The PDK used here is ASAP7 with modified .lib files: the timing, capacitance and power values were changed, while the .lef, .gds and wire RC files are unchanged. All results below are for the modified .lib, and differ from what the original PDK gives.

### config.mk
export PLATFORM = asap7
export DESIGN_NAME = tmr_fault_monitor
export DESIGN_NICKNAME = d
export VERILOG_FILES = /design/src/rtl/tmr_pkg.sv /design/src/rtl/tmr_lane_tracker.sv /design/src/rtl/tmr_fault_monitor.sv
export SDC_FILE = /design/constraint.sdc
export NUM_CORES = 1
export LEC_CHECK = 0
export BUFFER_PORTS_ARGS = -buffer_cell BUFx4_ASAP7_75t_R
export CAP_MARGIN = 20
export CELL_PAD_IN_SITES_DETAIL_PLACEMENT = 0
export CELL_PAD_IN_SITES_GLOBAL_PLACEMENT = 2
export CORE_MARGIN = 1.5
export CORE_UTILIZATION = 32
export CORNER = TC
export DETAILED_ROUTE_END_ITERATION = 16
export GPL_ROUTABILITY_DRIVEN = 1
export PLACE_DENSITY_LB_ADDON = 0.1
export SKIP_CTS_REPAIR_TIMING = 1
export SLEW_MARGIN = 5
export SYNTH_ARGS = -nofsm -noshare
export SYNTH_HDL_FRONTEND = slang
export SYNTH_HIERARCHICAL = 1
export SYNTH_MINIMUM_KEEP_SIZE = 0
export SYNTH_SLANG_ARGS = --single-unit
export TC_NLDM_LIB_FILES = /design/modified/asap7sc7p5t_AO_RVT_TT_nldm_211120.lib /design/modified/asap7sc7p5t_INVBUF_RVT_TT_nldm_220122.lib /design/modified/asap7sc7p5t_OA_RVT_TT_nldm_211120.lib /design/modified/asap7sc7p5t_SIMPLE_RVT_TT_nldm_211120.lib /design/modified/asap7sc7p5t_SEQ_RVT_TT_nldm_220123.lib
### constraint.sdc
# times in ps, capacitances in fF
create_clock -name clock -period 186 [get_ports clock]
set_clock_uncertainty 10 [all_clocks]
set_input_delay 46.5 -clock clock [delete_from_list [all_inputs] [get_ports clock]]
set_output_delay 46.5 -clock clock [all_outputs]
set_load 3 [all_outputs]
### src/rtl/tmr_pkg.sv
// Shared definitions for the TMR fault monitor: lane identifiers,
// the per-lane health state encoding and a small popcount helper.
package tmr_pkg;

  localparam logic [1:0] LANE_NONE = 2'd0;
  localparam logic [1:0] LANE_A    = 2'd1;
  localparam logic [1:0] LANE_B    = 2'd2;
  localparam logic [1:0] LANE_C    = 2'd3;

  typedef enum logic [1:0] {
    HEALTHY = 2'd0,
    SUSPECT = 2'd1,
    FAILED  = 2'd2
  } lane_state_t;

  // Number of set bits in a 3-bit lane mask.
  function automatic logic [1:0] popcount3(input logic [2:0] v);
    return {1'b0, v[0]} + {1'b0, v[1]} + {1'b0, v[2]};
  endfunction

endpackage

### src/rtl/tmr_lane_tracker.sv
// Health tracker for a single TMR lane: persistence FSM, run counter and a
// saturating miscompare counter. Optional macro TMR_MON_IRQ_EN adds the
// fail_entry strobe used by the parent to build its interrupt pulse.
module tmr_lane_tracker
  import tmr_pkg::*;
#(
  parameter int PERSIST_CYCLES = 4,
  parameter int CNT_W          = 8
) (
  input  logic             clock,
  input  logic             reset_n_in,
  input  logic             clear_in,
  input  logic             miscompare,
  output logic [CNT_W-1:0] count,
`ifdef TMR_MON_IRQ_EN
  output logic             fail_entry,
`endif
  output logic             failed
);

  localparam int RUN_W = $clog2(PERSIST_CYCLES + 1);
  localparam logic [RUN_W-1:0] PERSIST_LIM = RUN_W'(PERSIST_CYCLES);

  lane_state_t      state;
  logic [RUN_W-1:0] run;
  logic [RUN_W-1:0] run_inc;
  logic             reach_limit;

  assign run_inc     = run + RUN_W'(1);
  assign reach_limit = (run_inc == PERSIST_LIM);

  // Persistence FSM: a lane must be the minority on PERSIST_CYCLES
  // consecutive cycles before it is latched as FAILED; clear beats everything.
  always_ff @(posedge clock) begin
    if (!reset_n_in || clear_in) begin
      state <= HEALTHY;
      run   <= '0;
    end else begin
      case (state)
        HEALTHY: begin
          if (miscompare) begin
            run   <= RUN_W'(1);
            state <= (PERSIST_CYCLES == 1) ? FAILED : SUSPECT;
          end
        end
        SUSPECT: begin
          if (miscompare) begin
            run <= run_inc;
            if (reach_limit) state <= FAILED;
          end else begin
            state <= HEALTHY;
            run   <= '0;
          end
        end
        FAILED: state <= FAILED;
        default: begin
          state <= HEALTHY;
          run   <= '0;
        end
      endcase
    end
  end

  // Saturating miscompare counter; keeps counting after FAILED, never wraps.
  always_ff @(posedge clock) begin
    if (!reset_n_in || clear_in) begin
      count <= '0;
    end else if (miscompare && (count != {CNT_W{1'b1}})) begin
      count <= count + CNT_W'(1);
    end
  end

  assign failed = (state == FAILED);

`ifdef TMR_MON_IRQ_EN
  // High on the cycle whose closing edge moves this lane into FAILED.
  assign fail_entry = reset_n_in && !clear_in && miscompare &&
                      (((state == HEALTHY) && (PERSIST_CYCLES == 1)) ||
                       ((state == SUSPECT) && reach_limit));
`endif

endmodule

### src/rtl/tmr_fault_monitor.sv
// Companion to the 2-of-3 voter: finds the minority lane, tracks per-lane
// health, latches failed lanes and cross-checks the voter's error flag.
// Optional macro TMR_MON_IRQ_EN adds the irq_out pulse output.
module tmr_fault_monitor
  import tmr_pkg::*;
#(
  parameter int PERSIST_CYCLES = 4,
  parameter int CNT_W          = 8
) (
  input  logic             clock,
  input  logic             reset_n_in,
  input  logic             a_in,
  input  logic             b_in,
  input  logic             c_in,
  input  logic             v_error_in,
  input  logic             clear_in,
  output logic [1:0]       fault_lane_out,
  output logic [CNT_W-1:0] err_cnt_a_out,
  output logic [CNT_W-1:0] err_cnt_b_out,
  output logic [CNT_W-1:0] err_cnt_c_out,
  output logic [2:0]       fail_mask_out,
  output logic             alarm_out,
  output logic             degraded_out,
  output logic             voter_mismatch_out
`ifdef TMR_MON_IRQ_EN
  , output logic           irq_out
`endif
);

  logic             a_r, b_r, c_r;
  logic [1:0]       fault_lane;
  logic             internal_err;
  logic [2:0]       miscompare;
  logic [2:0]       failed;
  logic [CNT_W-1:0] lane_cnt [3];

  // Lane input stage, aligned with the voter's one-cycle input latency.
  always_ff @(posedge clock) begin
    if (!reset_n_in) begin
      a_r <= 1'b0;
      b_r <= 1'b0;
      c_r <= 1'b0;
    end else begin
      a_r <= a_in;
      b_r <= b_in;
      c_r <= c_in;
    end
  end

  // Minority-lane classification from the registered lanes.
  always_comb begin
    fault_lane = LANE_NONE;
    if (!((a_r == b_r) && (b_r == c_r))) begin
      if (b_r == c_r)      fault_lane = LANE_A;
      else if (a_r == c_r) fault_lane = LANE_B;
      else                 fault_lane = LANE_C;
    end
  end

  assign internal_err  = (fault_lane != LANE_NONE);
  assign miscompare[0] = (fault_lane == LANE_A);
  assign miscompare[1] = (fault_lane == LANE_B);
  assign miscompare[2] = (fault_lane == LANE_C);

`ifdef TMR_MON_IRQ_EN
  logic [2:0] fail_entry;
`endif

  for (genvar i = 0; i < 3; i++) begin : g_lane
    tmr_lane_tracker #(
      .PERSIST_CYCLES(PERSIST_CYCLES),
      .CNT_W         (CNT_W)
    ) u_tracker (
      .clock      (clock),
      .reset_n_in (reset_n_in),
      .clear_in   (clear_in),
      .miscompare (miscompare[i]),
      .count      (lane_cnt[i]),
`ifdef TMR_MON_IRQ_EN
      .fail_entry (fail_entry[i]),
`endif
      .failed     (failed[i])
    );
  end

  // Sticky flag: voter error disagreed with our own recomputation.
  always_ff @(posedge clock) begin
    if (!reset_n_in || clear_in) begin
      voter_mismatch_out <= 1'b0;
    end else if (v_error_in != internal_err) begin
      voter_mismatch_out <= 1'b1;
    end
  end

`ifdef TMR_MON_IRQ_EN
  logic mismatch_entry;
  assign mismatch_entry = !voter_mismatch_out && (v_error_in != internal_err);

  // One registered pulse whenever a mask bit or the mismatch flag rises.
  always_ff @(posedge clock) begin
    if (!reset_n_in || clear_in) begin
      irq_out <= 1'b0;
    end else begin
      irq_out <= (|fail_entry) || mismatch_entry;
    end
  end
`endif

  assign fault_lane_out = fault_lane;
  assign err_cnt_a_out  = lane_cnt[0];
  assign err_cnt_b_out  = lane_cnt[1];
  assign err_cnt_c_out  = lane_cnt[2];
  assign fail_mask_out  = failed;
  assign alarm_out      = |failed;
  assign degraded_out   = (popcount3(failed) >= 2'd2);

endmodule

### asap7_excerpts/config.mk
# Some lines of asap7/config.mk
# A value set with ?= is a default, which the design's own settings replace.
export DONT_USE_CELLS          = *x1p*_ASAP7* *xp*_ASAP7*
export DONT_USE_CELLS          += SDF* ICG*
export PLACE_DENSITY ?= 0.60
export MIN_ROUTING_LAYER       ?= M2
export MIN_CLK_ROUTING_LAYER   ?= M4
export MAX_ROUTING_LAYER       ?= M7
### asap7_excerpts/tech.lef
# Some lines of asap7/lef/asap7_tech_1x_201209.lef
LAYER M2
  TYPE ROUTING ;
  DIRECTION HORIZONTAL ;
  WIDTH 0.018 ;
  PITCH 0.045 0.036 ;
END M2
LAYER M3
  TYPE ROUTING ;
  DIRECTION VERTICAL ;
  PITCH 0.036 ;
  WIDTH 0.018 ;
END M3
LAYER M4
  TYPE ROUTING ;
  DIRECTION HORIZONTAL ;
  PITCH 0.048 ;
  WIDTH 0.024 ;
END M4
LAYER M5
  TYPE ROUTING ;
  DIRECTION VERTICAL ;
  PITCH 0.048 ;
  WIDTH 0.024 ;
END M5
LAYER M6
  TYPE ROUTING ;
  DIRECTION HORIZONTAL ;
  PITCH 0.064 ;
  WIDTH 0.032 ;
END M6
LAYER M7
  TYPE ROUTING ;
  DIRECTION VERTICAL ;
  PITCH 0.064 ;
  WIDTH 0.032 ;
  TYPE ROUTING ;
  DIRECTION VERTICAL ;
END M7
# Some lines of asap7/lef/asap7sc7p5t_28_R_1x_220121a.lef
SITE asap7sc7p5t
  CLASS CORE ;
  SIZE 0.054 BY 0.270 ;
END asap7sc7p5t
### asap7_excerpts/setRC.tcl
# Some lines of asap7/setRC.tcl
# Resistance in kohm and capacitance in fF, per um of wire. Final timing uses extracted values instead.
set_layer_rc -layer M2 -resistance 4.62311E-02 -capacitance 1.84542E-01
set_layer_rc -layer M3 -resistance 3.63251E-02 -capacitance 1.53955E-01
set_layer_rc -layer M4 -resistance 2.03083E-02 -capacitance 1.89434E-01
set_layer_rc -layer M5 -resistance 1.93005E-02 -capacitance 1.71593E-01
set_layer_rc -layer M6 -resistance 1.18619E-02 -capacitance 1.76146E-01
set_layer_rc -layer M7 -resistance 1.25311E-02 -capacitance 1.47030E-01
set_wire_rc -signal -resistance 3.23151E-02 -capacitance 1.73323E-01
set_wire_rc -clock -resistance 5.13971E-02 -capacitance 1.44549E-01
### asap7_excerpts/modified/cells.lib
/* Modified .lib (not the original ASAP7 values) */
/* Excerpt of the modified library that the flow read. It holds, for a selection of cell families,
   the type with the most instances after synthesis (run 1). It also covers part of the worst setup
   path after synthesis (run 1). Some of that path's arcs have their delay table, with only the
   index points near the path's slews and loads. Of an arc's conditions, only those that set its
   delay on the path are kept. The other tables are samples, cut to their first index points. Units
   and nominal conditions, the same in each file, are given once. Other cells, attributes and tables
   are omitted. */
/* /design/modified/asap7sc7p5t_AO_RVT_TT_nldm_211120.lib (modified) */
library (asap7sc7p5t_AO_RVT_TT_nldm_211120) {
  delay_model : table_lookup;
  capacitive_load_unit (1,ff);
  leakage_power_unit : "1pW";
  time_unit : "1ps";
  voltage_unit : "1V";
  nom_voltage : 0.7;
  lu_table_template (delay_template_7x7_x1) {
    variable_1 : input_net_transition;
    variable_2 : total_output_net_capacitance;
  }
  cell (AO21x1_ASAP7_75t_R) {
    area : 0.08748;
    leakage_power () {
      value : 116.48;
    }
    pin (Y) {
      direction : output;
      function : "(A1 * A2) + (B)";
      timing () {
        related_pin : "A1";
        timing_sense : positive_unate;
        timing_type : combinational;
        cell_rise (delay_template_7x7_x1) {
          index_1 ("5, 10, 20");
          index_2 ("0.72, 1.44");
          values ( \
            "13.4628, 16.1052", \
            "14.3574, 16.9985", \
            "16.0006, 18.6445" \
          );
        }
      }
    }
    pin (A1) {
      direction : input;
      capacitance : 0.656109;
      rise_capacitance : 0.656109;
      fall_capacitance : 0.646025;
    }
    pin (A2) {
      direction : input;
      capacitance : 0.672624;
      rise_capacitance : 0.672624;
      fall_capacitance : 0.67214;
    }
    pin (B) {
      direction : input;
      capacitance : 0.67347;
      rise_capacitance : 0.666122;
      fall_capacitance : 0.67347;
    }
  }
}
/* /design/modified/asap7sc7p5t_INVBUF_RVT_TT_nldm_220122.lib (modified) */
library (asap7sc7p5t_INVBUF_RVT_TT_nldm_211120) {
  lu_table_template (delay_template_7x7_x1) {
    variable_1 : input_net_transition;
    variable_2 : total_output_net_capacitance;
  }
  power_lut_template (power_template_7x7_x1) {
    variable_1 : input_transition_time;
    variable_2 : total_output_net_capacitance;
  }
  cell (INVx1_ASAP7_75t_R) {
    area : 0.04374;
    leakage_power () {
      value : 98.7365;
    }
    pin (Y) {
      direction : output;
      function : "!A";
      timing () {
        related_pin : "A";
        timing_sense : negative_unate;
        timing_type : combinational;
        cell_rise (delay_template_7x7_x1) {
          index_1 ("10, 20");
          index_2 ("0.72, 1.44, 2.88, 5.76");
          values ( \
            "6.52452, 8.71193, 12.9847, 21.5535", \
            "8.6949, 11.4514, 15.8735, 24.3431" \
          );
        }
      }
      internal_power () {
        related_pin : "A";
        rise_power (power_template_7x7_x1) {
          index_1 ("5, 10, 20");
          index_2 ("0.72, 1.44, 2.88");
          values ( \
            "0.16048, 0.164679, 0.167516", \
            "0.153433, 0.157394, 0.158607", \
            "0.150962, 0.153466, 0.158444" \
          );
        }
      }
    }
    pin (A) {
      direction : input;
      capacitance : 0.669522;
      rise_capacitance : 0.669522;
      fall_capacitance : 0.669219;
    }
  }
}
/* /design/modified/asap7sc7p5t_OA_RVT_TT_nldm_211120.lib (modified) */
library (asap7sc7p5t_OA_RVT_TT_nldm_211120) {
  lu_table_template (delay_template_7x7_x1) {
    variable_1 : input_net_transition;
    variable_2 : total_output_net_capacitance;
  }
  cell (OA21x2_ASAP7_75t_R) {
    area : 0.10206;
    leakage_power () {
      value : 280.959;
    }
    pin (Y) {
      direction : output;
      function : "(A1 * B) + (A2 * B)";
      timing () {
        related_pin : "A1";
        timing_sense : positive_unate;
        timing_type : combinational;
        cell_rise (delay_template_7x7_x1) {
          index_1 ("5, 10");
          index_2 ("1.44, 2.88, 5.76");
          values ( \
            "14.3037, 16.8046, 21.1453", \
            "15.3351, 17.8343, 22.1696" \
          );
        }
      }
    }
    pin (A1) {
      direction : input;
      capacitance : 0.704449;
      rise_capacitance : 0.694874;
      fall_capacitance : 0.704449;
    }
    pin (A2) {
      direction : input;
      capacitance : 0.742812;
      rise_capacitance : 0.741583;
      fall_capacitance : 0.742812;
    }
    pin (B) {
      direction : input;
      capacitance : 0.727271;
      rise_capacitance : 0.727271;
      fall_capacitance : 0.717691;
    }
  }
}
/* /design/modified/asap7sc7p5t_SIMPLE_RVT_TT_nldm_211120.lib (modified) */
library (asap7sc7p5t_SIMPLE_RVT_TT_nldm_211120) {
  lu_table_template (delay_template_7x7_x1) {
    variable_1 : input_net_transition;
    variable_2 : total_output_net_capacitance;
  }
  power_lut_template (power_template_7x7_x1) {
    variable_1 : input_transition_time;
    variable_2 : total_output_net_capacitance;
  }
  cell (AND2x2_ASAP7_75t_R) {
    area : 0.08748;
    leakage_power () {
      value : 283.096;
    }
    pin (Y) {
      direction : output;
      function : "(A * B)";
    }
    pin (A) {
      direction : input;
      capacitance : 0.608991;
      rise_capacitance : 0.608991;
      fall_capacitance : 0.59233;
    }
    pin (B) {
      direction : input;
      capacitance : 0.663166;
      rise_capacitance : 0.662791;
      fall_capacitance : 0.663166;
    }
  }
  cell (AND3x2_ASAP7_75t_R) {
    area : 0.10206;
    pin (Y) {
      direction : output;
      function : "(A * B * C)";
      timing () {
        related_pin : "B";
        timing_sense : positive_unate;
        timing_type : combinational;
        cell_rise (delay_template_7x7_x1) {
          index_1 ("10, 20");
          index_2 ("1.44, 2.88");
          values ( \
            "23.2476, 26.6324", \
            "25.1046, 28.475" \
          );
        }
      }
    }
    pin (A) {
      direction : input;
      capacitance : 0.743977;
      rise_capacitance : 0.742349;
      fall_capacitance : 0.743977;
    }
    pin (B) {
      direction : input;
      capacitance : 0.694014;
      rise_capacitance : 0.694014;
      fall_capacitance : 0.679605;
    }
    pin (C) {
      direction : input;
      capacitance : 0.735984;
      rise_capacitance : 0.735984;
      fall_capacitance : 0.720551;
    }
  }
  cell (MAJx2_ASAP7_75t_R) {
    area : 0.13122;
    leakage_power () {
      value : 239.902;
    }
    pin (Y) {
      direction : output;
      function : "(A * B) + (A * C) + (B * C)";
      timing () {
        related_pin : "A";
        timing_sense : positive_unate;
        timing_type : combinational;
        cell_rise (delay_template_7x7_x1) {
          index_1 ("5, 10, 20");
          index_2 ("1.44, 2.88, 5.76");
          values ( \
            "19.6258, 23.1084, 29.0215", \
            "20.9618, 24.4374, 30.3502", \
            "23.8913, 27.3533, 33.2654" \
          );
        }
      }
    }
    pin (A) {
      direction : input;
      capacitance : 0.585666;
      rise_capacitance : 0.585309;
      fall_capacitance : 0.585666;
    }
    pin (B) {
      direction : input;
      capacitance : 1.10516;
      rise_capacitance : 1.09639;
      fall_capacitance : 1.10516;
    }
    pin (C) {
      direction : input;
      capacitance : 0.93983;
      rise_capacitance : 0.93983;
      fall_capacitance : 0.939014;
    }
  }
  cell (NAND2x1_ASAP7_75t_R) {
    area : 0.08748;
    leakage_power () {
      value : 101.271;
    }
    pin (Y) {
      direction : output;
      function : "(!A) + (!B)";
      timing () {
        related_pin : "B";
        timing_sense : negative_unate;
        timing_type : combinational;
        cell_rise (delay_template_7x7_x1) {
          index_1 ("10, 20, 40");
          index_2 ("0.72, 1.44");
          values ( \
            "7.72312, 10.0081", \
            "10.1144, 12.7527", \
            "13.5097, 17.1093" \
          );
        }
      }
    }
    pin (A) {
      direction : input;
      capacitance : 0.940674;
      rise_capacitance : 0.940674;
      fall_capacitance : 0.906272;
    }
    pin (B) {
      direction : input;
      capacitance : 0.940814;
      rise_capacitance : 0.939401;
      fall_capacitance : 0.940814;
    }
  }
  cell (NOR2x1_ASAP7_75t_R) {
    area : 0.08748;
    leakage_power () {
      value : 77.139;
    }
    pin (Y) {
      direction : output;
      function : "(!A * !B)";
      timing () {
        related_pin : "A";
        timing_sense : negative_unate;
        timing_type : combinational;
        cell_rise (delay_template_7x7_x1) {
          index_1 ("5, 10, 20");
          index_2 ("0.72, 1.44, 2.88");
          values ( \
            "5.98252, 7.79102, 11.3538", \
            "6.95173, 8.77451, 12.3558", \
            "8.49057, 10.5189, 14.1194" \
          );
        }
      }
    }
    pin (A) {
      direction : input;
      capacitance : 1.0314;
      rise_capacitance : 0.992655;
      fall_capacitance : 1.0314;
    }
    pin (B) {
      direction : input;
      capacitance : 1.0477;
      rise_capacitance : 1.0477;
      fall_capacitance : 1.04515;
    }
  }
  cell (OR4x1_ASAP7_75t_R) {
    area : 0.10206;
    leakage_power () {
      value : 102.151;
    }
    pin (Y) {
      direction : output;
      function : "(A) + (B) + (C) + (D)";
      timing () {
        related_pin : "C";
        timing_sense : positive_unate;
        timing_type : combinational;
        cell_fall (delay_template_7x7_x1) {
          index_1 ("5, 10, 20");
          index_2 ("1.44, 2.88");
          values ( \
            "24.8229, 28.9249", \
            "25.4775, 29.5738", \
            "26.7404, 30.8255" \
          );
        }
      }
      internal_power () {
        related_pin : "D";
        rise_power (power_template_7x7_x1) {
          index_1 ("5, 10, 20");
          index_2 ("0.72, 1.44");
          values ( \
            "0.0904235, 0.0941438", \
            "0.0875332, 0.0910758", \
            "0.0838008, 0.086376" \
          );
        }
      }
    }
    pin (A) {
      direction : input;
      capacitance : 0.769066;
      rise_capacitance : 0.769066;
      fall_capacitance : 0.764322;
    }
    pin (B) {
      direction : input;
      capacitance : 0.711893;
      rise_capacitance : 0.697985;
      fall_capacitance : 0.711893;
    }
    pin (C) {
      direction : input;
      capacitance : 0.706632;
      rise_capacitance : 0.692767;
      fall_capacitance : 0.706632;
    }
    pin (D) {
      direction : input;
      capacitance : 0.731729;
      rise_capacitance : 0.715682;
      fall_capacitance : 0.731729;
    }
  }
  cell (XNOR2x2_ASAP7_75t_R) {
    area : 0.16038;
    leakage_power () {
      value : 293.306;
    }
    pin (Y) {
      direction : output;
      function : "(A * B) + (!A * !B)";
    }
    pin (A) {
      direction : input;
      capacitance : 0.972655;
      rise_capacitance : 0.968393;
      fall_capacitance : 0.972655;
    }
    pin (B) {
      direction : input;
      capacitance : 0.940348;
      rise_capacitance : 0.940348;
      fall_capacitance : 0.83577;
    }
  }
  cell (XOR2x2_ASAP7_75t_R) {
    area : 0.16038;
    pin (Y) {
      direction : output;
      function : "(A * !B) + (!A * B)";
      timing () {
        related_pin : "A";
        timing_sense : positive_unate;
        timing_type : combinational;
        when : "!B";
        cell_fall (delay_template_7x7_x1) {
          index_1 ("20, 40");
          index_2 ("1.44, 2.88, 5.76, 11.52");
          values ( \
            "15.6891, 17.5316, 20.5464, 25.7784", \
            "19.0175, 20.861, 23.8837, 29.1271" \
          );
        }
      }
    }
    pin (A) {
      direction : input;
      capacitance : 0.920837;
      rise_capacitance : 0.839147;
      fall_capacitance : 0.920837;
    }
    pin (B) {
      direction : input;
      capacitance : 0.972031;
      rise_capacitance : 0.972031;
      fall_capacitance : 0.964337;
    }
  }
}
/* /design/modified/asap7sc7p5t_SEQ_RVT_TT_nldm_220123.lib (modified) */
library (asap7sc7p5t_SEQ_RVT_TT_nldm_220123) {
  lu_table_template (delay_template_7x7) {
    variable_1 : input_net_transition;
    variable_2 : total_output_net_capacitance;
  }
  power_lut_template (passive_power_template_7x1) {
    variable_1 : input_transition_time;
  }
  cell (DFFHQNx1_ASAP7_75t_R) {
    area : 0.2916;
    leakage_power () {
      value : 328.524;
    }
    pin (QN) {
      direction : output;
      function : "IQN";
      timing () {
        related_pin : "CLK";
        timing_sense : non_unate;
        timing_type : rising_edge;
        cell_fall (delay_template_7x7) {
          index_1 ("5, 10");
          index_2 ("2.88, 5.76");
          values ( \
            "45.3876, 54.9558", \
            "46.726, 56.2945" \
          );
        }
      }
    }
    pin (CLK) {
      direction : input;
      capacitance : 0.474736;
      rise_capacitance : 0.474467;
      fall_capacitance : 0.474736;
      internal_power () {
        when : "(!D * !QN)";
        fall_power (passive_power_template_7x1) {
          index_1 ("5, 10, 20");
          values ( \
            "0.550884, 0.547589, 0.541926" \
          );
        }
      }
    }
    pin (D) {
      direction : input;
      capacitance : 0.558822;
      rise_capacitance : 0.558822;
      fall_capacitance : 0.555706;
    }
    ff (IQN,IQNN) {
      clocked_on : "CLK";
      next_state : "!D";
    }
  }
}
Results with the modified .lib:
; The excerpt's cells in the synthesized netlist (run 1)
[synth_cells_by_type]
columns = cell, count, total_area_um2
row1 = INVx1, 48, 2.100
row2 = DFFHQNx1, 43, 12.539
row3 = OR4x1, 24, 2.449
row4 = NOR2x1, 23, 2.012
row5 = AND2x2, 20, 1.750
row6 = NAND2x1, 20, 1.750
row7 = OA21x2, 18, 1.837
row8 = XNOR2x2, 6, 0.962
row9 = AO21x1, 6, 0.525
row10 = AND3x2, 3, 0.306
row11 = XOR2x2, 2, 0.321
row12 = MAJx2, 1, 0.131
row13 = other types (11), 44, 4.607
row14 = all cells, 258, 31.289

; Cell delays on the worst setup path before layout (run 1)
; No wires, ideal clock.
[synth_path_start]
path_kind = reg-to-reg
launch_clock_arrival_ps = 0.0
[synth_path_arcs]
columns = cell, arc, edges, input_transition_ps, load_cap_fF, arc_delay_ps
row1 = DFFHQNx1, CLK to QN, rise to fall, 0.0, 3.83, 47.2
row2 = XOR2x2, A to Y, fall to fall, 31.5, 4.33, 21.0
row3 = INVx1, A to Y, fall to rise, 11.0, 1.71, 9.8
row4 = AND2x2, B to Y, rise to rise, 13.5, 5.33, 24.8
row5 = INVx1, A to Y, rise to fall, 22.6, 2.09, 12.3
row6 = OR4x1, C to Y, fall to fall, 14.2, 2.40, 28.7
row7 = NAND2x1, B to Y, fall to rise, 16.0, 0.69, 9.1
row8 = AND3x2, B to Y, rise to rise, 15.1, 0.56, 22.1
[synth_path_end]
arrival_ps = 175.0
required_ps = 162.4
path_slack_ps = -12.6

Results with the modified .lib:
==> metrics.md, run 1 <==
| Metric | Value |
|---|---|
| Crit path max fanout | `4` |
| CP Capture Type | `output port` |
| Synth Register Bits | `43` |
| Critical path, cell by cell | `INVx1, AND2x4, MAJx2, BUFx6f` |
| TritonCTS Buffers | `5` |
| Cells on Worst Hold Path | `2` |
| Post-detailed-route count of antenna-violating nets | `0` |
| Fmax | `4.39 GHz` |
| CTS tree | `built` |
| Maximum vdd ir drop | `3450 uV` |
| Sinks on Clock Net | `43` |
| Syn_nets | `265` |
| Final setup viols | `48` |
| Worst path bufs/invs | `2` |
| Tot Pwr | `0.000467 W` |
| Routed M2 length | `273 um` |
| Max Slew Vio Count | `0` |
| Violated checks | `setup timing` |
| Site Rows | `36` |
| Status | `finished with violations` |
| Crit-path slowest cell | `DFFHQNx1` |
| I/O Buffers | `38` |
| Global-route wire length before repair | `973 um` |
| Clock Pin Slew Worst Setup and Hold Paths | `37 ps` |
| Placer Congestion | `0.506` |
| Largest net degree at the start of global routing | `13` |
| DRC | `0` |
| Die Area | `166 um^2` |
| Vias/cell | `5.47` |
| P_leak | `83.5 nW` |
| Routed WL per cell | `1.43 um` |
| Post-route clock period utilization | `1.22` |
| Number of global-route vias before repair | `2,164` |
| CTS root buffer | `BUFx2` |
| Wire length on M3 | `297 um` |
| Htree depth | `2` |
| Worst path depth | `4` |
| Routed WL | `621 um` |
| Die Wd | `12.9 um` |
| Core Footprint | `95.5 um^2` |
| Critical path data required time | `130 ps` |
| All-layer global routing usage | `0.0446` |
| R2R Setup Slk | `-19 ps` |
| N_diodes | `0` |
| Overflow after GRT | `0` |
| WL M4 | `36 um` |
| Commonest non-fill, non-tap cell in the layout | `BUFx3` |
| Syn Inst Count | `258` |
| Hold Path Class | `in2reg` |
| Slew @ Worst Pin | `40.1 ps` |
| R2R depth | `8` |
| Max Root-Sink Buffers | `2` |
| Commonest cells after routing, fill and taps aside | `BUFx3 (57), DFFHQNx1 (39), INVx1 (31)` |
| Critical Path Max Stage Delay | `48 ps` |
| Dpl hpwl | `458 um` |
| Final hold vios | `0` |
| First-iteration detailed-routing DRC count | `36` |
| Ys Warns | `35` |
| RSZ-0062 raised after global routing | `true` |
| Final-stage net count | `369` |
| Area growth syn-to-layout | `44.4%` |
| Critical path class | `reg2out` |
| Avg Cell Area, Syn | `0.121 um^2` |
| Sequential fraction of the synthesis area | `0.401` |
| Max_cap viols | `0` |
| Worst skew pair latency | `51 ps` |
| Worst Path Arrival | `171 ps` |
| Final TNS setup | `-459 ps` |
| Pre-Repair DR Iteration Count | `2` |
| Pwr per Cell Area | `10,300 mW/mm^2` |
| Share of layout cells above drive strength 1 | `0.532` |
| # fillers | `537` |
| Setup ws final | `-41.6 ps` |
| Die height | `12.9 um` |
| Crit-path leading delay family | `flip-flops` |
| Via count | `2,380` |
| Max-slew headroom | `0.875` |
| Netlist area before placement | `31.3 um^2` |
| IO Pins | `39` |
| Element type at the critical path start | `flop` |
| Starting density of the core | `0.328` |
| Min Clock Period, post-route | `228 ps` |
| Synth cell types | `23` |
through the flow:
stage / hold WS [ps] / cell area (um^2) / instances / utilization / setup WS (ps)
after detailed placement: 43.7 / 39.6 / 391 / 0.414 / -0.591
after CTS: 2.32 / 40.2 / 399 / 0.420 / -53.0
after global placement: 44.0 / 39.6 / 391 / 0.414 / 2.05
after global routing: -0.407 / 45.2 / 435 / 0.473 / -49.5
final: 3.89 / 45.2 / 435 / 0.473 / -41.6
after floorplan: 38.2 / 31.6 / 258 / - / -1.50
cell usage after synthesis:
cell,instances,area share
OA211x2,9,0.034
AND2x2,20,0.056
AND3x1,9,0.025
AO32x1,3,0.011
OAI21x1,3,0.011
XOR2x2,2,0.010
OR3x1,8,0.022
NAND2x1,20,0.056
AND3x2,3,0.0098
AND4x2,1,0.0037
DFFHQNx1,43,0.40
OR4x1,24,0.078
MAJx2,1,0.0042
NOR2x1,23,0.064
AOI211x1,1,0.0056
INVx1,48,0.067
OA21x2,18,0.059
NAND3x1,1,0.0051
XNOR2x2,6,0.031
AO21x1,6,0.017
AOI21x1,3,0.011
AND4x1,3,0.0098
OR2x2,3,0.0084
power breakdown:
part	switching [W]	total [W]	internal [W]
clock	0.0000925	0.000124	0.0000312
combinational	0.0000418	0.0000744	0.0000326
sequential	0.00000440	0.000269	0.000265
total	0.000139	0.000467	0.000329
path summary, 6_finish.rpt:
path,endpoint,startpoint
worst max-delay path,degraded_out,g_lane[0].u_tracker/state[1]
worst min-delay path,b_r,b_in
worst max register to register,g_lane[1].u_tracker/count[6],c_r
worst min register to register,g_lane[1].u_tracker/count[7],g_lane[1].u_tracker/count[7]
layout make-up:
cell class | count | area, um^2 | area share
repair buffers | 97 | 10.3 | 0.227
clock inverters | 2 | 0.0875 | 0.00194
flip-flops and latches | 43 | 12.6 | 0.279
inverters | 48 | 2.43 | 0.0539
clock buffers | 6 | 0.510 | 0.0113
multi-input cells | 167 | 17.2 | 0.380
well taps | 72 | 2.10 | 0.0465
cells by family after synthesis:
family,count (synthesis),synth area share
buf+inv,48,0.0671
simple gates,115,0.339
fa+ha+maj,1,0.00419
flops,43,0.401
xor+xnor,8,0.0410
compound gates,43,0.148
state kept, by name (all words and copies together) (netlist names):
name	cells
voter_mismatch_out	1
b_r	1
a_r	1
g_lane.u_tracker/state	6
g_lane.u_tracker/run	9
c_r	1
g_lane.u_tracker/count	24
routing by layer:
metal | GRT usage | up-vias | share of wire
M1 | - | 1070 | -
M2 | 0.0932 | 1211 | 0.44
M3 | 0.0899 | 72 | 0.48
M4 | 0.0206 | 27 | 0.058
M5 | 0.0138 | 0 | 0.023
M6 | 0 | 0 | 0
M7 | 0 | - | 0
No activity file was read; power rests on OpenSTA's default activity.
==> run 2: changes to the inputs <==
--- a/config.mk
+++ b/config.mk
@@ -16,6 +16,7 @@
 export GPL_ROUTABILITY_DRIVEN = 1
 export PLACE_DENSITY_LB_ADDON = 0.1
 export SKIP_CTS_REPAIR_TIMING = 1
+export SKIP_LAST_GASP = 1
 export SLEW_MARGIN = 5
 export SYNTH_ARGS = -nofsm -noshare
 export SYNTH_HDL_FRONTEND = slang
Results with the modified .lib:
==> metrics.md, run 2 (same netlist as run 1, synthesis figures left out) <==
| Metric | Value |
|---|---|
| Routed WL | `619 um` |
| RSZ-0062 raised after global routing | `true` |
| Routed M2 length | `272 um` |
| # fillers | `537` |
| Maximum vdd ir drop | `3440 uV` |
| Pwr per Cell Area | `10,300 mW/mm^2` |
| Site Rows | `36` |
| Setup ws final | `-41.7 ps` |
| Placer Congestion | `0.506` |
| Clock power share | `0.264` |
| First-iteration detailed-routing DRC count | `26` |
| R2R Setup Slk | `-19 ps` |
| Htree depth | `2` |
| Violated checks | `setup timing` |
| Overflow after GRT | `0` |
| Final hold vios | `0` |
| IO Pins | `39` |
| Crit-path leading delay family | `flip-flops` |
| All-layer global routing usage | `0.0446` |
| Global-route wire length before repair | `973 um` |
| WL M4 | `35 um` |
| Worst R2R Start | `c_r` |
| Post-route clock period utilization | `1.22` |
| Internal Pwr Total | `0.000329 W` |
| Combinational group share of total power | `0.159` |
| Cells on Worst Hold Path | `2` |
| Worst path bufs/invs | `2` |
| Min Clock Period, post-route | `228 ps` |
| Top reg by flops | `g_lane.u_tracker/count` |
| Starting density of the core | `0.328` |
| Worst Path Arrival | `171 ps` |
| Via count | `2,355` |
| Sequential Power Share | `0.577` |
| Final setup viols | `47` |
| Final TNS setup | `-455 ps` |
| Number of global-route vias before repair | `2,164` |
| Critical path data required time | `130 ps` |
| Largest net degree at the start of global routing | `13` |
| DRC | `0` |
| Critical Path Max Stage Delay | `48 ps` |
| R2R depth | `8` |
| Critical path, cell by cell | `INVx1, AND2x4, MAJx2, BUFx6f` |
| Clock Pin Slew Worst Setup and Hold Paths | `38 ps` |
| Worst r2r dst | `g_lane[1].u_tracker/count[6]` |
| Crit-path slowest cell | `DFFHQNx1` |
| Element type at the critical path start | `flop` |
| Slew @ Worst Pin | `39.7 ps` |
| Die Area | `166 um^2` |
| Pre-Repair DR Iteration Count | `2` |
| Tot Pwr | `0.000467 W` |
| Hold Path Class | `in2reg` |
| CTS root buffer | `BUFx2` |
| Max_cap viols | `0` |
| Fmax | `4.39 GHz` |
| Max Slew Vio Count | `0` |
| I/O Buffers | `38` |
| Dpl hpwl | `458 um` |
| DP Worst Slack | `-0.591 ps` |
| Vias/cell | `5.41` |
| Core Footprint | `95.5 um^2` |
| Final-stage net count | `369` |
| Net Switching | `0.000138 W` |
| Worst skew pair latency | `51 ps` |
| Crit path max fanout | `4` |
| Die Wd | `12.9 um` |
| Wire length on M3 | `298 um` |
| Max Root-Sink Buffers | `2` |
| Largest register FFs | `24` |
| Max-slew headroom | `0.876` |
| Die height | `12.9 um` |
| Regs by FF count | `g_lane.u_tracker/count: 24 flops, g_lane.u_tracker/run: 9 flops, g_lane.u_tracker/state: 6 flops` |
| Status | `finished with violations` |
| Post-detailed-route count of antenna-violating nets | `0` |
| TritonCTS Buffers | `5` |
| CP Capture Type | `output port` |
| Sinks on Clock Net | `43` |
| Commonest non-fill, non-tap cell in the layout | `BUFx3` |
| Commonest cells after routing, fill and taps aside | `BUFx3 (57), DFFHQNx1 (39), INVx1 (31)` |
| Area growth syn-to-layout | `44.4%` |
| Hold Crit Start | `b_in` |
| Worst Hold Path EP | `b_r` |
| Share of layout cells above drive strength 1 | `0.532` |
| Critical path class | `reg2out` |
| Routed WL per cell | `1.42 um` |
| Switching Fraction | `0.296` |
| P_leak | `83.5 nW` |
| N_diodes | `0` |
| CTS tree | `built` |
==> run 2: how the worst max path moves through the flow <==
| stage | from | endpoint | cells after the start |
|---|---|---|---|
| 4_1_cts | g_lane[2].u_tracker/state[1] | degraded_out | 4 |
| 2_1_floorplan | c_r | g_lane[2].u_tracker/count[6] | 6 |
| 6_report | g_lane[0].u_tracker/state[1] | degraded_out | 4 |
| 3_5_place_dp | c_r | g_lane[1].u_tracker/count[6] | 7 |
| 5_1_grt | g_lane[2].u_tracker/state[1] | degraded_out | 4 |
| 3_3_place_gp | c_r | g_lane[1].u_tracker/count[6] | 7 |
==> run 2: per-layer routing <==
| metal | share of wire | vias up | global-route usage |
|---|---|---|---|
| M4 | 0.057 | 27 | 0.0206 |
| M5 | 0.023 | 0 | 0.0138 |
| M2 | 0.44 | 1194 | 0.0932 |
| M6 | 0 | 0 | 0 |
| M3 | 0.48 | 64 | 0.0899 |
| M7 | 0 | - | 0 |
| M1 | - | 1070 | - |
==> run 2: power groups by stage <==
stage,sequential [W],combinational (W),clock (W)
2_1_floorplan,0.000282,0.0000446,0
3_3_place_gp,0.000281,0.0000634,0
3_5_place_dp,0.000281,0.0000633,0
4_1_cts,0.000269,0.0000636,0.000128
5_1_grt,0.000270,0.0000782,0.000134
6_report,0.000269,0.0000743,0.000124
==> run 2: stage by stage <==
stage | cells | util | hold WS [ps] | instance area (um^2)
4_1_cts | 399 | 0.420 | 2.32 | 40.2
3_3_place_gp | 391 | 0.414 | 44.0 | 39.6
2_1_floorplan | 258 | - | 38.2 | 31.6
3_5_place_dp | 391 | 0.414 | 43.7 | 39.6
5_1_grt | 435 | 0.473 | -0.407 | 45.2
6_report | 435 | 0.473 | 4.11 | 45.2
==> run 2: area by class of cell <==
type                       count  area, um^2  share of cell area
clock inverter                 2      0.0875             0.00194
clock buffer                   6       0.510              0.0113
tap                           72        2.10              0.0465
multi-input combinational    167        17.2               0.380
timing repair buffer          97        10.3               0.227
sequential                    43        12.6               0.279
inverter                      48        2.43              0.0539
==> run 3: changes to the inputs <==
--- a/config.mk
+++ b/config.mk
@@ -5,14 +5,14 @@
 export SDC_FILE = /design/constraint.sdc
 export NUM_CORES = 1
 export LEC_CHECK = 0
-export BUFFER_PORTS_ARGS = -buffer_cell BUFx4_ASAP7_75t_R
 export CAP_MARGIN = 20
 export CELL_PAD_IN_SITES_DETAIL_PLACEMENT = 0
 export CELL_PAD_IN_SITES_GLOBAL_PLACEMENT = 2
 export CORE_MARGIN = 1.5
-export CORE_UTILIZATION = 32
+export CORE_UTILIZATION = 39
 export CORNER = TC
 export DETAILED_ROUTE_END_ITERATION = 16
+export DONT_BUFFER_PORTS = 1
 export GPL_ROUTABILITY_DRIVEN = 1
 export PLACE_DENSITY_LB_ADDON = 0.1
 export SKIP_CTS_REPAIR_TIMING = 1
==> constraint.sdc (replaced) <==
# times in ps, capacitances in fF
create_clock -name clock -period 220 [get_ports clock]
set_clock_uncertainty 10 [all_clocks]
set_input_delay 55 -clock clock [delete_from_list [all_inputs] [get_ports clock]]
set_output_delay 55 -clock clock [all_outputs]
set_load 3 [all_outputs]
Results with the modified .lib:
==> metrics.md, run 3 (same netlist as run 1, synthesis figures left out) <==
| Metric | Value |
|---|---|
| Area growth syn-to-layout | `12.3%` |
| Max_cap viols | `0` |
| Critical Path Max Stage Delay | `49 ps` |
| Post-route clock period utilization | `1.04` |
| Critical path data required time | `155 ps` |
| Post-placement cell count | `325` |
| Vias/cell | `6.19` |
| Placed Area | `33.4 um^2` |
| Max Root-Sink Buffers | `2` |
| Clock power share | `0.275` |
| Placer Congestion | `0.507` |
| Max Slew Vio Count | `0` |
| Top reg by flops | `g_lane.u_tracker/count` |
| Worst path bufs/invs | `1` |
| Sinks on Clock Net | `43` |
| Clock Pin Slew Worst Setup and Hold Paths | `39 ps` |
| Die Area | `143 um^2` |
| Die Wd | `12.0 um` |
| Status | `finished with violations` |
| Via count | `2,143` |
| CTS root buffer | `BUFx2` |
| Max-slew headroom | `0.822` |
| Tot Pwr | `0.000374 W` |
| Sequential Power Share | `0.610` |
| Pwr per Cell Area | `10,600 mW/mm^2` |
| Area of the multi-input gates | `16.8 um^2` |
| Combinational group share of total power | `0.115` |
| Post-Layout Cell Count | `346` |
| Crit-path slowest cell | `DFFHQNx1` |
| Site Rows | `32` |
| Hold Crit Start | `clear_in` |
| Switching Fraction | `0.301` |
| Commonest non-fill, non-tap cell in the layout | `INVx1` |
| Worst r2r dst | `g_lane[1].u_tracker/count[6]` |
| Number of global-route vias before repair | `1,874` |
| Final hold vios | `0` |
| Critical path class | `reg2out` |
| Core Footprint | `77.0 um^2` |
| Maximum vdd ir drop | `2710 uV` |
| Setup ws final | `-9.61 ps` |
| Cells on Worst Hold Path | `3` |
| Global-route wire length before repair | `878 um` |
| Htree depth | `2` |
| R2R Setup Slk | `1 ps` |
| All-layer global routing usage | `0.0492` |
| Routed WL | `562 um` |
| Commonest cells after routing, fill and taps aside | `INVx1 (49), DFFHQNx1 (43), OR4x1 (24)` |
| DRC | `0` |
| Worst R2R Start | `c_r` |
| Final setup viols | `2` |
| Design Area, Final | `35.1 um^2` |
| IO Pins | `39` |
| Slew @ Worst Pin | `57.0 ps` |
| Share of layout cells above drive strength 1 | `0.309` |
| Crit-path leading delay family | `flip-flops` |
| RSZ-0062 raised after global routing | `true` |
| Starting density of the core | `0.406` |
| Die height | `12.0 um` |
| Violated checks | `setup timing` |
| Dpl hpwl | `425 um` |
| Final TNS setup | `-12.5 ps` |
| Fmax | `4.36 GHz` |
| # fillers | `430` |
| CP Capture Type | `output port` |
| Largest register FFs | `24` |
| Net Switching | `0.000113 W` |
| Final-stage net count | `288` |
| Crit path max fanout | `4` |
| TritonCTS Buffers | `5` |
| Regs by FF count | `g_lane.u_tracker/count: 24 flops, g_lane.u_tracker/run: 9 flops, g_lane.u_tracker/state: 6 flops` |
| R2R depth | `7` |
| Hold Path Class | `in2reg` |
| Post-detailed-route count of antenna-violating nets | `0` |
| Sequential Area | `12.5 um^2` |
| Min Clock Period, post-route | `230 ps` |
| Worst path depth | `3` |
| Hold_ws | `4.65 ps` |
| Worst Hold Path EP | `g_lane[1].u_tracker/count[7]` |
| Routed WL per cell | `1.62 um` |
| N_diodes | `0` |
| Overflow after GRT | `0` |
| Internal Pwr Total | `0.000261 W` |
| CTS tree | `built` |
| Worst Path Arrival | `165 ps` |
| Pre-Repair DR Iteration Count | `2` |
| P_leak | `45.8 nW` |
| Largest net degree at the start of global routing | `14` |
| First-iteration detailed-routing DRC count | `52` |
| I/O Buffers | `0` |
| Critical path, cell by cell | `INVx1, AND2x4, MAJx2` |
| Element type at the critical path start | `flop` |
| Worst skew pair latency | `52 ps` |
## run 3: cell count changes in the layout (fill, tap and decap cells not counted), sizes merged
cell  before  now
BUF      103   21
INV       50   51
## run 3: worst min-delay path, cell delays in order
cell	delay, ps
INVx1	5
NAND2x1	15
NOR2x1	9
## run 3: layout make-up
type / instances / area share
clock buffer: 5 / 0.0104
tap: 64 / 0.0531
clock inverter: 3 / 0.00539
timing repair buffer: 16 / 0.0357
sequential: 43 / 0.357
inverter: 48 / 0.0598
multi-input combinational: 167 / 0.479
## run 3: power groups by stage
stage          combinational (W)  sequential (W)  clock [W]
2_1_floorplan          0.0000343        0.000239          0
3_3_place_gp           0.0000399        0.000238          0
3_5_place_dp           0.0000397        0.000238          0
4_1_cts                0.0000398        0.000228   0.000105
5_1_grt                0.0000455        0.000228   0.000112
6_report               0.0000429        0.000228   0.000103
## run 3: how the worst max path moves through the flow
stage	from	to	slack, ps
2_1_floorplan	c_r	g_lane[1].u_tracker/count[6]	21
3_3_place_gp	c_r	g_lane[1].u_tracker/count[6]	12
3_5_place_dp	c_r	g_lane[1].u_tracker/count[6]	10
4_1_cts	g_lane[0].u_tracker/state[1]	degraded_out	-22
5_1_grt	g_lane[1].u_tracker/state[1]	degraded_out	-17
6_report	g_lane[1].u_tracker/state[1]	degraded_out	-10
## run 3: routing by layer
| layer | GRT usage | routed length, um | part of all wire |
|---|---|---|---|
| M5 | 0.0183 | 29 | 0.052 |
| M7 | 0 | 0 | 0 |
| M4 | 0.0249 | 45 | 0.080 |
| M6 | 0 | 0 | 0 |
| M3 | 0.0884 | 247 | 0.44 |
| M2 | 0.111 | 239 | 0.43 |
## run 3: stage by stage
stage	util	setup slack (ps)
2_1_floorplan	-	21.4
3_3_place_gp	0.434	12.2
3_5_place_dp	0.434	9.61
4_1_cts	0.441	-22.4
5_1_grt	0.456	-17.1
6_report	0.456	-9.61
